--- src/rtl/alu_seq_unit.sv ---
// ALU with funct decode, a registered execute stage and iterative shift/multiply behind start/busy/done.
// Optional macro ALU_SEQ_MUL_EN builds the shift-add multiplier; without it funct 1001 decodes as invalid.
module alu_seq_unit #(
    parameter int WIDTH      = 24,
    parameter int SHW        = 5,
    parameter int MUL_CYCLES = WIDTH
) (
    input  logic             Clock,
    input  logic             Reset,
    input  logic             start,
    input  logic [1:0]       ALUOp,
    input  logic [3:0]       funct,
    input  logic [WIDTH-1:0] A,
    input  logic [WIDTH-1:0] B,
    output logic             busy,
    output logic             done,
    output logic [WIDTH-1:0] result,
    output logic             zero,
    output logic             ovf,
    output logic             invalid
);
    localparam int MAXIT = (MUL_CYCLES > WIDTH) ? MUL_CYCLES : WIDTH;
    localparam int CW    = $clog2(MAXIT + 1);

    typedef enum logic [1:0] {IDLE, ITER, DONE} state_t;
    typedef enum logic [3:0] {
        OP_AND, OP_OR, OP_ADD, OP_SUB, OP_NOR, OP_XOR, OP_SLT, OP_SLL, OP_SRL, OP_MUL, OP_INV
    } op_t;

    state_t           state, next_state;
    op_t              dec_op, op_r;
    logic [WIDTH-1:0] opa;
    logic [CW-1:0]    cnt, sh_amt;
    logic [31:0]      sh_raw;
    logic [WIDTH-1:0] sum, diff, single_res, iter_res;
    logic             single_ovf, accept, to_iter, last_iter;
`ifdef ALU_SEQ_MUL_EN
    logic [WIDTH-1:0] acc, opb;
`endif

    always_comb begin
        dec_op = OP_INV;
        case (ALUOp)
            2'b00: dec_op = OP_ADD;
            2'b01: dec_op = OP_SUB;
            2'b10: begin
                case (funct)
                    4'b0000: dec_op = OP_AND;
                    4'b0001: dec_op = OP_OR;
                    4'b0010: dec_op = OP_ADD;
                    4'b0011: dec_op = OP_SUB;
                    4'b0100: dec_op = OP_NOR;
                    4'b0101: dec_op = OP_XOR;
                    4'b0110: dec_op = OP_SLT;
                    4'b0111: dec_op = OP_SLL;
                    4'b1000: dec_op = OP_SRL;
                    4'b1001: begin
`ifdef ALU_SEQ_MUL_EN
                        dec_op = OP_MUL;
`else
                        dec_op = OP_INV;
`endif
                    end
                    default: dec_op = OP_INV;
                endcase
            end
            default: dec_op = OP_INV;
        endcase
    end

    // Shift amounts at or beyond the word width all collapse to exactly WIDTH iterations.
    always_comb begin
        sh_raw = 32'(B[SHW-1:0]);
        sh_amt = (sh_raw >= 32'(WIDTH)) ? CW'(WIDTH) : CW'(sh_raw);
    end

    always_comb begin
        sum        = A + B;
        diff       = A - B;
        single_res = '0;
        single_ovf = 1'b0;
        case (dec_op)
            OP_AND: single_res = A & B;
            OP_OR:  single_res = A | B;
            OP_ADD: begin
                single_res = sum;
                single_ovf = (A[WIDTH-1] == B[WIDTH-1]) && (sum[WIDTH-1] != A[WIDTH-1]);
            end
            OP_SUB: begin
                single_res = diff;
                single_ovf = (A[WIDTH-1] != B[WIDTH-1]) && (diff[WIDTH-1] != A[WIDTH-1]);
            end
            OP_NOR: single_res = ~(A | B);
            OP_XOR: single_res = A ^ B;
            OP_SLT: single_res = {{(WIDTH-1){1'b0}}, ($signed(A) < $signed(B))};
            OP_SLL, OP_SRL: single_res = A;
            default: single_res = '0;
        endcase
    end

    assign accept    = (state == IDLE) && start;
    assign to_iter   = (((dec_op == OP_SLL) || (dec_op == OP_SRL)) && (sh_amt != '0))
                       || (dec_op == OP_MUL);
    assign last_iter = (state == ITER) && (cnt == CW'(1));

    // Value the working registers take on the current iteration, committed to result on the last one.
    always_comb begin
        iter_res = '0;
        case (op_r)
            OP_SLL: iter_res = opa << 1;
            OP_SRL: iter_res = opa >> 1;
`ifdef ALU_SEQ_MUL_EN
            OP_MUL: iter_res = opb[0] ? (acc + opa) : acc;
`endif
            default: iter_res = '0;
        endcase
    end

    always_ff @(posedge Clock) begin
        if (Reset) state <= IDLE;
        else       state <= next_state;
    end

    always_comb begin
        next_state = state;
        busy       = 1'b0;
        done       = 1'b0;
        case (state)
            IDLE: if (start) next_state = to_iter ? ITER : DONE;
            ITER: begin
                busy = 1'b1;
                if (last_iter) next_state = DONE;
            end
            DONE: begin
                done       = 1'b1;
                next_state = IDLE;
            end
            default: next_state = IDLE;
        endcase
    end

    // Operands are captured at accept so later input changes cannot disturb an in-flight operation.
    always_ff @(posedge Clock) begin
        if (Reset) begin
            op_r    <= OP_INV;
            opa     <= '0;
            cnt     <= '0;
            result  <= '0;
            zero    <= 1'b0;
            ovf     <= 1'b0;
            invalid <= 1'b0;
`ifdef ALU_SEQ_MUL_EN
            acc     <= '0;
            opb     <= '0;
`endif
        end else if (accept) begin
            op_r <= dec_op;
            opa  <= A;
            cnt  <= (dec_op == OP_MUL) ? CW'(MUL_CYCLES) : sh_amt;
`ifdef ALU_SEQ_MUL_EN
            acc  <= '0;
            opb  <= B;
`endif
            if (!to_iter) begin
                result  <= single_res;
                zero    <= (single_res == '0);
                ovf     <= single_ovf;
                invalid <= (dec_op == OP_INV);
            end
        end else if (state == ITER) begin
            opa <= (op_r == OP_SRL) ? (opa >> 1) : (opa << 1);
            cnt <= cnt - CW'(1);
`ifdef ALU_SEQ_MUL_EN
            if (op_r == OP_MUL) begin
                acc <= iter_res;
                opb <= opb >> 1;
            end
`endif
            if (last_iter) begin
                result  <= iter_res;
                zero    <= (iter_res == '0);
                ovf     <= 1'b0;
                invalid <= 1'b0;
            end
        end
    end
endmodule
--- config.mk ---
export PLATFORM = ihp-sg13g2
export DESIGN_NAME = alu_seq_unit
export DESIGN_NICKNAME = d
export VERILOG_FILES = /design/src/rtl/alu_seq_unit.sv
export SDC_FILE = /design/constraint.sdc
export NUM_CORES = 1
export LEC_CHECK = 0
export ABC_AREA = 1
export BUFFER_PORTS_ARGS = -buffer_cell sg13g2_buf_1
export CAP_MARGIN = 20
export CORE_MARGIN = 20
export CORE_UTILIZATION = 36
export CTS_BUF_LIST = sg13g2_buf_8 sg13g2_buf_16
export DETAILED_ROUTE_END_ITERATION = 10
export SETUP_SLACK_MARGIN = 0.02
export SLEW_MARGIN = 25
export SYNTH_ARGS = -nofsm -noshare
export SYNTH_HDL_FRONTEND = slang
export SYNTH_SLANG_ARGS = --single-unit
--- constraint.sdc ---
create_clock -name Clock -period 2.4 [get_ports Clock]
set_input_delay 0.12 -clock Clock [delete_from_list [all_inputs] [get_ports Clock]]
set_output_delay 0.12 -clock Clock [all_outputs]
set_load 0.05 [all_outputs]
**Word-level counts from Yosys, hierarchy flattened**

Memories as Yosys holds them, arrays and structs flattened.
Index checks and enable logic that the tools add are counted.

- Bits in latches: 0
- Bits in read-only memories: 64
- Memories kept: 1
- Flip-flop bits (word level): 62
- Output and inout port bits: 29
- Memory bits (writable): 0
- Logic and storage cells: 91

- Multiplexer cells: 31
- Equal/unequal tests: 24
- Reductions and logical operators: 18
- Add/subtract/negate cells: 3
- Multiply operators: 0
- Div/mod/pow operators: 0
- Shifts and indexed selects: 0
- Magnitude comparators: 2
- Bitwise operators: 4

Memory list:

| name | words | bits a word | read ports | clocked after memory_dff | wr ports | RTL line | text |
|---|---|---|---|---|---|---|---|
| (name not given) | 16 | 4 | 1 | 0 | 0 | 47 | `case (funct)` |

Operator list:

| cell | count |
|---|---|
| $pmux W24 S8 | 1 |
| $mux W24 | 7 |
| $logic_not A24 Y1 | 2 |
| $pmux W24 S2 | 1 |
| $add A24 B24 Y24 | 1 |
| $and A24 B24 Y24 | 1 |
| $lt A24 B24 Y1 | 1 |
| $not A24 Y24 | 1 |
| $or A24 B24 Y24 | 1 |
| $sub A24 B24 Y24 | 1 |
| $xor A24 B24 Y24 | 1 |
| $eq A4 B3 Y1 const B | 5 |
| $mux W5 | 4 |
| $eq A4 B4 Y1 const B | 4 |
| $mux W1 | 12 |
| $pmux W4 S3 | 1 |
| $eq A4 B2 Y1 const B | 2 |
| $mux W2 | 3 |
| $ne A2 B2 Y1 const B | 3 |
| $eq A5 B1 Y1 const B | 1 |
| $ge A5 B5 Y1 const B | 1 |
| $logic_and A1 B1 Y1 | 5 |
| $reduce_bool A5 Y1 | 1 |
| $sub A5 B1 Y5 const B | 1 |
| other kinds (14) | 21 |

**Logic depth before layout (Yosys ltp)**

Gate-level depths: netlist (run 1).

- Depth after elaboration: 9
- Gate-level depth with buffers: 39
- Depth with buffers taken out: 39

**Least setup slack after synthesis (run 1)**

No wires, ideal clock.

- Path kind: input to register
- Start point: input A[1]
- End point: register zero
- Setup time: 123 ps
- Arrival time: 2230 ps
- Stages: 36
- Buffers on the path: 1
- Setup slack: 47 ps
- Cells stage by stage: buf_8 > xnor2_1 > nand2_2 > nand2_2 > nand2_2 > nand2_2 > nand2_2 > nand2_2 > nand2_2 > nand2_2 > nand2_2 > nand2_2 > nand2_2 > nand2_2 > nand2_2 > nand2_2 > nand2_2 > nand2_2 > nand2_2 > nand2_2 > nand2_2 > nand2_2 > nand2_2 > nand2_2 > nand2_2 > nand2_2 > nand3_1 > nand2_2 > nand3_1 > nand2_2 > nand3_1 > nand3_1 > nand2_2 > nor3_2 > nand3_1 > a21oi_2

- Longest elaborated chain between the ends: 6
- Elaborated cells between the ends (all ways): 11

Ends and longest elaborated chain:

| item | RTL line | text |
|---|---|---|
| start: declaration | 13 | `input logic [WIDTH-1:0] A,` |
| parallel branches: the longest is 2 deep, another holds $sub A24 B24 Y24 | -- |  |
| $pmux W24 S8 * | 82 | `case (dec_op)` |
| $logic_not A24 Y1 * | 166 | `zero <= (single_res == '0);` |
| $mux W1 * | 164 | `if (!to_iter) begin` |
| $mux W1 * | 156 | `end else if (accept) begin` |
| end signal: assignment | 166 |  |
| end signal: assignment | 181 | `zero <= (iter_res == '0);` |
| end: declaration | 18 | `output logic zero,` |

Every way passes the cells marked *. The select of a mux whose other input is x is not followed.
A chain may end at the register's enable or synchronous reset.

**Worst setup path in the final report (run 1)**

- Start point: input start
- End point: register zero

- Longest elaborated chain between the ends: 3
- Elaborated cells between the ends (all ways): 6

Ends and longest elaborated chain:

| item | RTL line | text |
|---|---|---|
| start: declaration | 10 | `input logic start,` |
| $logic_and A1 B1 Y1 * | 101 | `assign accept = (state == IDLE) && start;` |
| $ne A2 B2 Y1 (no line) or $reduce_bool A2 Y1 (tied branches) | -- |  |
| $reduce_and A3 Y1 (no line) | -- |  |

Every way passes the cells marked *; elsewhere a longest branch is shown, timed or not.

==> out/results.txt, run 1 <==
Outcome: finished, violations left
Failing checks: max-fanout violations
CTS HTree Levels: 4
Post-DRT Antenna Nets: 0
Seq/Total Area, Yosys: 26.1%
WP data required: 2570 ps
Wire per inst: 23.1 µm
First-pass GRT wire length: 49200 µm
Critical path depth: 24
Worst path buffer plus inverter count: 3
Fin nets: 1455
Final Max Tran Viols: 0
Aggregate negative setup slack: 0 ps
Most used DFF post-synth: dfrbpq_1
Crit Path Category: in2reg
Setup-failing EPs final: 0
# IOs: 86
Peak supply drop: 5.92 mV
Die H: 220 µm
Clock Latency Late Sink: 300 ps
Max-fanout violation count: 1
Post-Layout Inst Area: 14900 µm²
Slew @ Worst Pin: 296 ps
Slew margin rel.: 88.2%
Worst Setup Slack, final: 88.7 ps
Metal3 Routed Length: 15400 µm
R2R depth: 23
HPWL Detailed: 26900 µm
Hold Vio Cnt, Final: 0
Worst setup EP type: flip-flop
CTS Buffer Depth: 2
Commonest non-fill, non-tap cell in the layout: buf_1
Setup WS pre-CTS: -306 ps
Share of layout cells above drive strength 1: 9.30%
Min-delay worst type: in2reg
Most frequent cells in the layout: buf_1, nand2_1, a21oi_1
DRC: 0
Initial antenna violation count: 0
Num CTS Buffers: 17
Final Non-Filler Cells: 1398
Hold path depth: 2
Die span in x: 220 µm
Power Dens Cells: 249 nW/µm²
Core Util, Final: 47.7%
Distinct cells, synth: 32
Area Growth Syn to Fin: 28.0%
TritonCTS clock tree: done
Critical path's largest stage delay: 340 ps
Max layer used: Metal5
Min Tclk post-route: 2310 ps
Mapped cell area: 11600 µm²
Die area: 48300 µm²
Number of global-route vias before repair: 7883
Vias per cell: 5.78
Antenna fix cells: 0
Core area: 31200 µm²
# Taps: 0
FF+latch count, synth: 62
WL Metal4: 1280 µm
Metal2 wire length: 15600 µm
Largest fanout on the critical path: 2
Fmax: 433 MHz
Buffers on Ports: 85
GRT overflow: 0
Initial core utilization: 37.3%
WHS: 67.6 ps
CTS clock-pin slew for the worst setup and hold paths: 30 ps
Slowest CP cell: dlygate4sd3_1
Mapped Avg Cell Area: 11.0 µm²
Clock root buffer: buf_8
Clock skew: 9.02 ps
Crit-path cells: dlygate4sd3_1, buf_1, nand3_1, inv_2, o21ai_1, a21oi_1, nand2_2, nor4_2, nor2b_1, nand2b_1, nor3_2, nand2b_1, nor3_2, nand2b_1, nor3_2, nand2_1, nor2_1, nand3_1, nor2_1, nor2b_2, nand2_2, nor2_2, nand3_1, a21oi_2
CP Launch Type: input pin
Leak: 1070 nW
Site Rows: 46
RSZ-0062 raised after global routing: true
Pin count of the biggest net entering global routing: 17
Total number of vias: 8079
Cell Area, Placed: 13700 µm²
Final Cycle Share: 96.3%
Total power: 3.71 mW
Gr usage total: 8.72%
Post-synthesis cell count: 1057
First-pass DRT Iterations: 4
Placer congestion estimate: 0.496
Ys Warns: 1
Sinks on the clock net: 62
Placed insts: 1356
Max_cap viols: 0
Largest delay contributor family on the critical path: simple AND/OR/NAND/NOR gates
DRT iter0 DRCs: 411
WL final: 32300 µm
Critical Path AT: 2480 ps
==> kinds of logic after synthesis <==
family / synth area share, %
simple gates: 36.5
buf+inv: 9.80
flops: 26.1
xor+xnor: 1.37
compound gates: 26.2
other cells: 0.0623
==> sequential cells by signal, summed over array words and instances (netlist names) <==
name     count
result      24
zero         1
state        2
cnt          5
invalid      1
opa         24
ovf          1
op_r         4
==> cells in the mapped netlist (all sizes together) (3+ instances only) <==
master,number,area (µm²)
nand2,211,1650
a21oi,136,1240
nor2,125,936
inv,108,595
o21ai,89,807
dfrbpq,62,3040
nand3,62,562
a22oi,59,640
buf,57,546
nand2b,37,368
a221oi,20,290
nor2b,20,189
and2,17,154
nor3,13,125
xnor2,11,160
nand4,10,109
nor4,9,98.0
a21o,5,63.5
and3,3,38.1
==> layout make-up <==
cell class | instances | area (µm²)
clock buffer | 17 | 749
sequential | 62 | 3040
fill | 2047 | 16300
tie | 62 | 450
timing repair buffer | 318 | 2470
multi-input combinational | 829 | 7580
inverter | 108 | 602
clock inverter | 2 | 10.9
==> power by group <==
part           internal, mW  switching [mW]
logic                 0.298           0.519
clock network         0.998           0.381
registers              1.48          0.0352
total                  2.78           0.934
==> repair_timing <==
item / CTS / global route
hold buffers: 1 / 0
hold endpoints to repair: 1 / 0
pin swaps: 0 / 21
setup buffers: 3 / 19
setup endpoints to repair: 1 / 11
resized for setup: 0 / 51
==> layer usage <==
| layer | GRT usage (%) | vias up |
|---|---|---|
| Metal2 | 20.2 | 3605 |
| Metal4 | 0.239 | 2 |
| Metal1 | - | 4245 |
| Metal3 | 15.0 | 227 |
| Metal5 | 0 | - |
==> worst paths after layout <==
check                             endpoint        from  slack [ps]
worst min register to register  result[14]  result[14]         300
worst max-delay path                  zero       start          90
worst min-delay path                cnt[3]       Reset          70
worst max register to register        zero    state[1]          90
No activity file was read; power rests on OpenSTA's default activity.
==> run 2: changes to the inputs <==
--- a/config.mk
+++ b/config.mk
@@ -5,7 +5,6 @@
 export SDC_FILE = /design/constraint.sdc
 export NUM_CORES = 1
 export LEC_CHECK = 0
-export ABC_AREA = 1
 export BUFFER_PORTS_ARGS = -buffer_cell sg13g2_buf_1
 export CAP_MARGIN = 20
 export CORE_MARGIN = 20
==> run 2 against run 1 <==
  * The run still ends with max-fanout violations unresolved
  * Global-route usage increased by 0.31 points
  * Final cell count up 4.9%
  * Via count grew 20%
  * Area after synthesis increased by 26%
==> out/results.txt, run 2 <==
Outcome: finished, violations left
Failing checks: max-fanout violations
First-pass DRT Iterations: 5 (+1)
Hold-fix buffers, CTS: 0 (-1)
Fin nets: 1524 (+4.7%)
Sw frac: 26.7% (+1.6 points)
# Taps: 0 (unchanged)
R2R depth: 11 (-52%)
Num CTS Buffers: 17 (unchanged)
Largest registers: opa: 24 flops, result: 24 flops, cnt: 5 flops
Reg-to-reg startpoint: state[0]
Setup WS pre-CTS: -111 ps (+195 ps)
Core area: 39600 µm² (+27%)
WHS: 77.9 ps (+10.4 ps)
Fmax: 451 MHz (+4.2%)
Area Growth Syn to Fin: 13.4%
WP data required: 2560 ps (about the same)
Antenna fix cells: 0 (unchanged)
Switch Pwr: 1.04 mW (+11%)
Worst hold endpoint: state[0]
Vias per cell: 6.61 (+14%)
Distinct cells, synth: 38 (+19%)
CTS HTree Levels: 4 (unchanged)
# IOs: 86 (unchanged)
HPWL Detailed: 33700 µm (+25%)
Largest fanout on the critical path: 7 (+5)
Hold path depth: 3 (+1)
Count leader, synth: nand2_1
Mapped Avg Cell Area: 11.6 µm² (+5.4%)
Die span in x: 242 µm (+10%)
Power Dens Cells: 233 nW/µm² (-6.6%)
Die area: 58500 µm² (+21%)
Slew margin rel.: 77.7% (-10 points)
Post-synth top cells: nand2_1, nor2_1, a21oi_1
DRT iter0 DRCs: 611 (+49%)
Leak: 1480 nW (+39%)
CTS Buffer Depth: 2 (unchanged)
Gr usage total: 9.03% (+0.31 points)
Max-fanout violation count: 1 (unchanged)
Clock skew: 5.95 ps (-3.07 ps)
Slew @ Worst Pin: 559 ps (+263 ps)
Post-synthesis cell count: 1263 (+19%)
Peak supply drop: 5.92 mV (about the same)
Die H: 242 µm (+10%)
Max_cap viols: 0 (unchanged)
Min-delay worst type: in2reg
First-pass GRT wire length: 62500 µm (+27%)
Internal Power: 2.84 mW (+2.1%)
Post-Layout Inst Area: 16600 µm² (+12%)
TritonCTS clock tree: done
Reg-to-Reg End: zero
Most frequent cells in the layout: buf_1, nand2_1, nor2_1
Dominant cells by area after synthesis: dfrbpq_1, nand2_1, a21oi_1, o21ai_1, mux2_1
Wire per inst: 27.6 µm (+19%)
Pin count of the biggest net entering global routing: 17 (unchanged)
Hold Vio Cnt, Final: 0 (unchanged)
CTS clock-pin slew for the worst setup and hold paths: 30 ps (about the same)
Clock Latency Late Sink: 300 ps (about the same)
Number of global-route vias before repair: 9556 (+21%)
Final Cycle Share: 92.4% (-3.9 points)
Comb pwr share: 25.5% (+3.5 points)
Aggregate negative setup slack: 0 ps (unchanged)
Reg power frac: 38.9% (-2.0 points)
Total power: 3.87 mW (+4.3%)
Mapped cell area: 14700 µm² (+26%)
FF+latch count, synth: 62 (unchanged)
Most used DFF post-synth: dfrbpq_1
Setup-failing EPs final: 0 (unchanged)
Sinks on the clock net: 62 (unchanged)
Worst setup EP type: flip-flop
Placer congestion estimate: 0.526 (+6.1%)
Crit Path Category: in2reg
Min Tclk post-route: 2220 ps (-92.9 ps)
Commonest non-fill, non-tap cell in the layout: buf_1
DRC: 0 (unchanged)
Total number of vias: 9695 (+20%)
GRT overflow: 0 (unchanged)
Post-synth top area cell: dfrbpq_1
Clock root buffer: buf_8
Critical Path AT: 2380 ps (-100 ps)
Worst Setup Slack, final: 182 ps (+92.9 ps)
CP Launch Type: input pin
WL final: 40500 µm (+25%)
Initial core utilization: 37.0% (-0.28 points)
Hold wc startpoint: Reset
Share of layout cells above drive strength 1: 3.27% (-6.0 points)
Seq/Total Area, Yosys: 20.7% (-5.4 points)
Clock power frac: 35.6% (-1.5 points)
RSZ-0062 raised after global routing: false
Final Max Tran Viols: 0 (unchanged)
Initial antenna violation count: 0 (unchanged)
Synth top area share: 20.7% (-5.4 points)
Ys Warns: 1 (unchanged)
Site Rows: 52 (+13%)
Post-DRT Antenna Nets: 0 (unchanged)
Cell Area, Placed: 15900 µm² (+15%)
Buffers on Ports: 85 (unchanged)
Post-CTS sizing: 0 (unchanged)
Internal reg-to-reg setup slack: 450 ps (+360 ps)
## run 2: cell types whose count changed after synthesis, moves of 20 or more
cell and delta:
a221oi_1 +22, a21oi_1 -23, nand2_1 -25, nand2_2 -31, nand2b_1 +23, buf_1 +62
inv_1 -68, or2_1 +23, and2_1 +25, mux2_1 +47, a21o_1 +20
## run 2: area by class of cell
type                    count  area, µm²
clock inverters             2       10.9
clock buffers              17        749
flip-flops and latches     62       3040
multi-input cells        1029      10300
tie cells                  62        450
inverters                  37        203
fillers                  2660      23000
repair buffers            258       1920
## run 2: stage by stage
stage,std cells,util [%]
floorplan,1324,-
global placement,1446,40.0
detailed placement,1446,40.0
CTS,1465,42.0
global route,1467,42.0
finish,1467,42.0
## run 2: critical path: stages
cell and delay, ps:
buf_1 120, a22oi_1 120, or4_1 300, a221oi_1 170
buf_1 150, nor4_2 90, or3_1 200, and4_1 120
nor4_2 160, and4_1 180, nand4_1 110, nor4_1 230
nand4_1 200, o21ai_1 110
## run 2: how the worst max path moves through the flow
stage	slack, ps	end	cells after the start	from
after detailed placement	-110	zero	14	A[1]
after CTS	200	zero	14	A[1]
after floorplan	360	zero	14	A[1]
after global routing	30	zero	13	B[4]
after global placement	-90	zero	14	A[1]
final	180	zero	14	A[1]
## run 2: timing repair
item / 4_1_cts / 5_1_grt
setup buffers: 0 / 2
endpoints found under the hold margin: 0 / 0
setup endpoints to repair: 0 / 1
## run 2: logic make-up after synthesis
family / after synthesis / share of synthesized area (%)
flops: 62 / 20.7
mux: 47 / 5.82
simple gates: 605 / 36.7
other cells: 1 / 0.0495
compound gates: 349 / 24.7
xor+xnor: 28 / 2.77
buf+inv: 171 / 9.21
## run 2: per-layer routing
metal / vias to the layer above / routed length, µm / global-route usage [%]
Metal5: - / 63 / 0
Metal2: 4476 / 19000 / 21.3
Metal4: 9 / 2340 / 0.224
Metal1: 4861 / - / -
Metal3: 349 / 19100 / 15.2
## run 2: power by group through the flow
stage	Combinational (mW)	Sequential, mW	Clock (mW)
floorplan	0.670	1.54	0
global placement	0.955	1.52	0
detailed placement	0.966	1.52	0
CTS	0.969	1.51	1.39
global route	1.08	1.51	1.44
finish	0.987	1.51	1.38
==> run 3: changes to the inputs <==
--- a/config.mk
+++ b/config.mk
@@ -7,7 +7,7 @@
 export LEC_CHECK = 0
 export BUFFER_PORTS_ARGS = -buffer_cell sg13g2_buf_1
 export CAP_MARGIN = 20
-export CORE_MARGIN = 20
+export CORE_MARGIN = 24
 export CORE_UTILIZATION = 36
 export CTS_BUF_LIST = sg13g2_buf_8 sg13g2_buf_16
 export DETAILED_ROUTE_END_ITERATION = 10
==> run 3 against run 2 <==
  * The run still ends with max-fanout violations unresolved
  * Clock-buffer cell count is the same
  * Non-clock buffer count shrank 5
  * Sequential share of layout area about the same
  * Combinational power grew 0.6%
  * Final cell count shrank 0.34%
  * Register-to-register slack got worse by 20 ps
  * Clock power hardly changed
  * Total power about the same
  * Design area about the same
  * Clock skew is essentially flat
==> out/results.txt, run 3 (synthesis gave the netlist of run 2 again) <==
CTS Buffer Depth: 2 (unchanged)
Power Dens Cells: 233 nW/µm² (about the same)
Min-delay worst type: in2reg
DRC: 0 (unchanged)
Site Rows: 52 (unchanged)
HPWL Detailed: 34100 µm (+1.3%)
Peak supply drop: 5.22 mV (-12%)
Fill cells: 2679 (+0.71%)
Sinks on the clock net: 62 (unchanged)
Clock root buffer: buf_8
Vias per cell: 6.56 (-0.77%)
Placer congestion estimate: 0.538 (+2.4%)
CP Launch Type: input pin
Worst path buffer plus inverter count: 2 (unchanged)
Post-DRT Antenna Nets: 0 (unchanged)
Final Non-Filler Cells: 1462 (-0.34%)
Fmax: 450 MHz (-0.28%)
Die area: 62400 µm² (+6.7%)
Die span in x: 250 µm (+3.3%)
Max_cap viols: 0 (unchanged)
Outcome: finished, violations left
Post-Layout Inst Area: 16700 µm² (about the same)
Share of layout cells above drive strength 1: 3.63% (+0.35 points)
Clock skew: 6.39 ps (+0.446 ps)
Leak: 1480 nW (-0.20%)
Fin nets: 1519 (-0.33%)
Metal3 Routed Length: 19800 µm (+3.7%)
Antenna fix cells: 0 (unchanged)
Failing checks: max-fanout violations
Placed insts: 1443 (-0.21%)
TritonCTS clock tree: done
CTS clock-pin slew for the worst setup and hold paths: 30 ps (about the same)
Crit Path Category: in2reg
Initial antenna violation count: 0 (unchanged)
Wire per inst: 27.9 µm (+1.2%)
Largest fanout on the critical path: 8 (+1)
CTS HTree Levels: 4 (unchanged)
Number of global-route vias before repair: 9527 (-0.30%)
Max-fanout violation count: 1 (unchanged)
Core Util, Final: 42.0% (about the same)
GRT overflow: 0 (unchanged)
DRT iter0 DRCs: 670 (+9.7%)
Largest registers: opa: 24 flops, result: 24 flops, cnt: 5 flops
Internal reg-to-reg setup slack: 430 ps (-20 ps)
Die H: 250 µm (+3.3%)
Core area: 39600 µm² (unchanged)
Gr usage total: 8.59% (-0.44 points)
First-pass DRT Iterations: 4 (-1)
Slew @ Worst Pin: 600 ps (+40.7 ps)
Most frequent cells in the layout: buf_1, nand2_1, nor2_1
Critical Path Most Common Cell: nand4_1
Hold Vio Cnt, Final: 0 (unchanged)
Min Tclk post-route: 2220 ps (+6.15 ps)
Pin count of the biggest net entering global routing: 17 (unchanged)
Clock Latency Late Sink: 300 ps (about the same)
# Taps: 0 (unchanged)
Metal2 wire length: 19500 µm (+2.7%)
# IOs: 86 (unchanged)
First-pass GRT wire length: 63200 µm (+1.1%)
Cell Area, Placed: 15900 µm² (+0.11%)
Post-CTS setup buffers: 0 (unchanged)
Slowest CP cell: or4_1
WL final: 40800 µm (+0.88%)
WL Metal4: 1550 µm (-34%)
Slew margin rel.: 76.1% (-1.6 points)
Critical Path AT: 2390 ps (about the same)
Hold-fix buffers, CTS: 0 (unchanged)
Final Max Tran Viols: 0 (unchanged)
Total number of vias: 9588 (-1.1%)
Final Cycle Share: 92.7% (+0.26 points)
Total power: 3.88 mW (about the same)
Buffers on Ports: 85 (unchanged)
Aggregate negative setup slack: 0 ps (unchanged)
Worst setup EP type: flip-flop
Area Growth Syn to Fin: 13.5% (about the same)
Setup-failing EPs final: 0 (unchanged)
Post-CTS sizing: 0 (unchanged)
Crit-path cells: buf_1, buf_1, nand2b_1, a221oi_1, or3_1, nand3_1, nand4_1, nand4_1, or4_1, nor4_1, nand4_1, nor4_2, nand4_1, o21ai_1
Num CTS Buffers: 17 (unchanged)
WP data required: 2560 ps (about the same)
Critical path's largest stage delay: 280 ps (-20 ps)
RSZ-0062 raised after global routing: false
Initial core utilization: 37.0% (unchanged)
Commonest non-fill, non-tap cell in the layout: buf_1
Largest delay contributor family on the critical path: simple AND/OR/NAND/NOR gates
run 3: path summary, 6_finish.rpt:
path               from         end  cells past startpoint
max                A[1]        zero                     14
min               Reset    state[0]                      3
max reg2reg      cnt[1]        zero                      9
min reg2reg  result[13]  result[13]                      2
run 3: layout make-up:
cell class | count | area [µm²] | area share, %
timing repair buffer | 253 | 1920 | 11.5
clock inverter | 2 | 10.9 | 0.0654
clock buffer | 17 | 749 | 4.50
tie | 62 | 450 | 2.70
sequential | 62 | 3040 | 18.2
multi-input combinational | 1029 | 10300 | 61.8
inverter | 37 | 203 | 1.22
run 3: tightest hold or removal path, cell delays in order:
cell and delay (ps):
buf_1 110, nor2_1 70, nor2b_1 70
run 3: through the flow:
stage / setup WS, ps / hold slack, ps
finish: 175 / 118
CTS: 232 / 105
global placement: -30.9 / 284
floorplan: 356 / 288
detailed placement: -78.8 / 287
global route: 53.9 / 123
run 3: power by group:
group	switching (mW)	total (mW)	internal (mW)
logic	0.625	0.993	0.368
registers	0.0366	1.51	1.47
clock network	0.377	1.38	0.998
total	1.04	3.88	2.84
run 3: metal layers:
metal | share of wire (%) | vias to the layer above | GRT usage (%)
Metal3 | 48 | 262 | 14.8
Metal4 | 3.8 | 0 | 0.0487
Metal1 | - | 4857 | -
Metal2 | 48 | 4469 | 20.0
Metal5 | 0 | - | 0
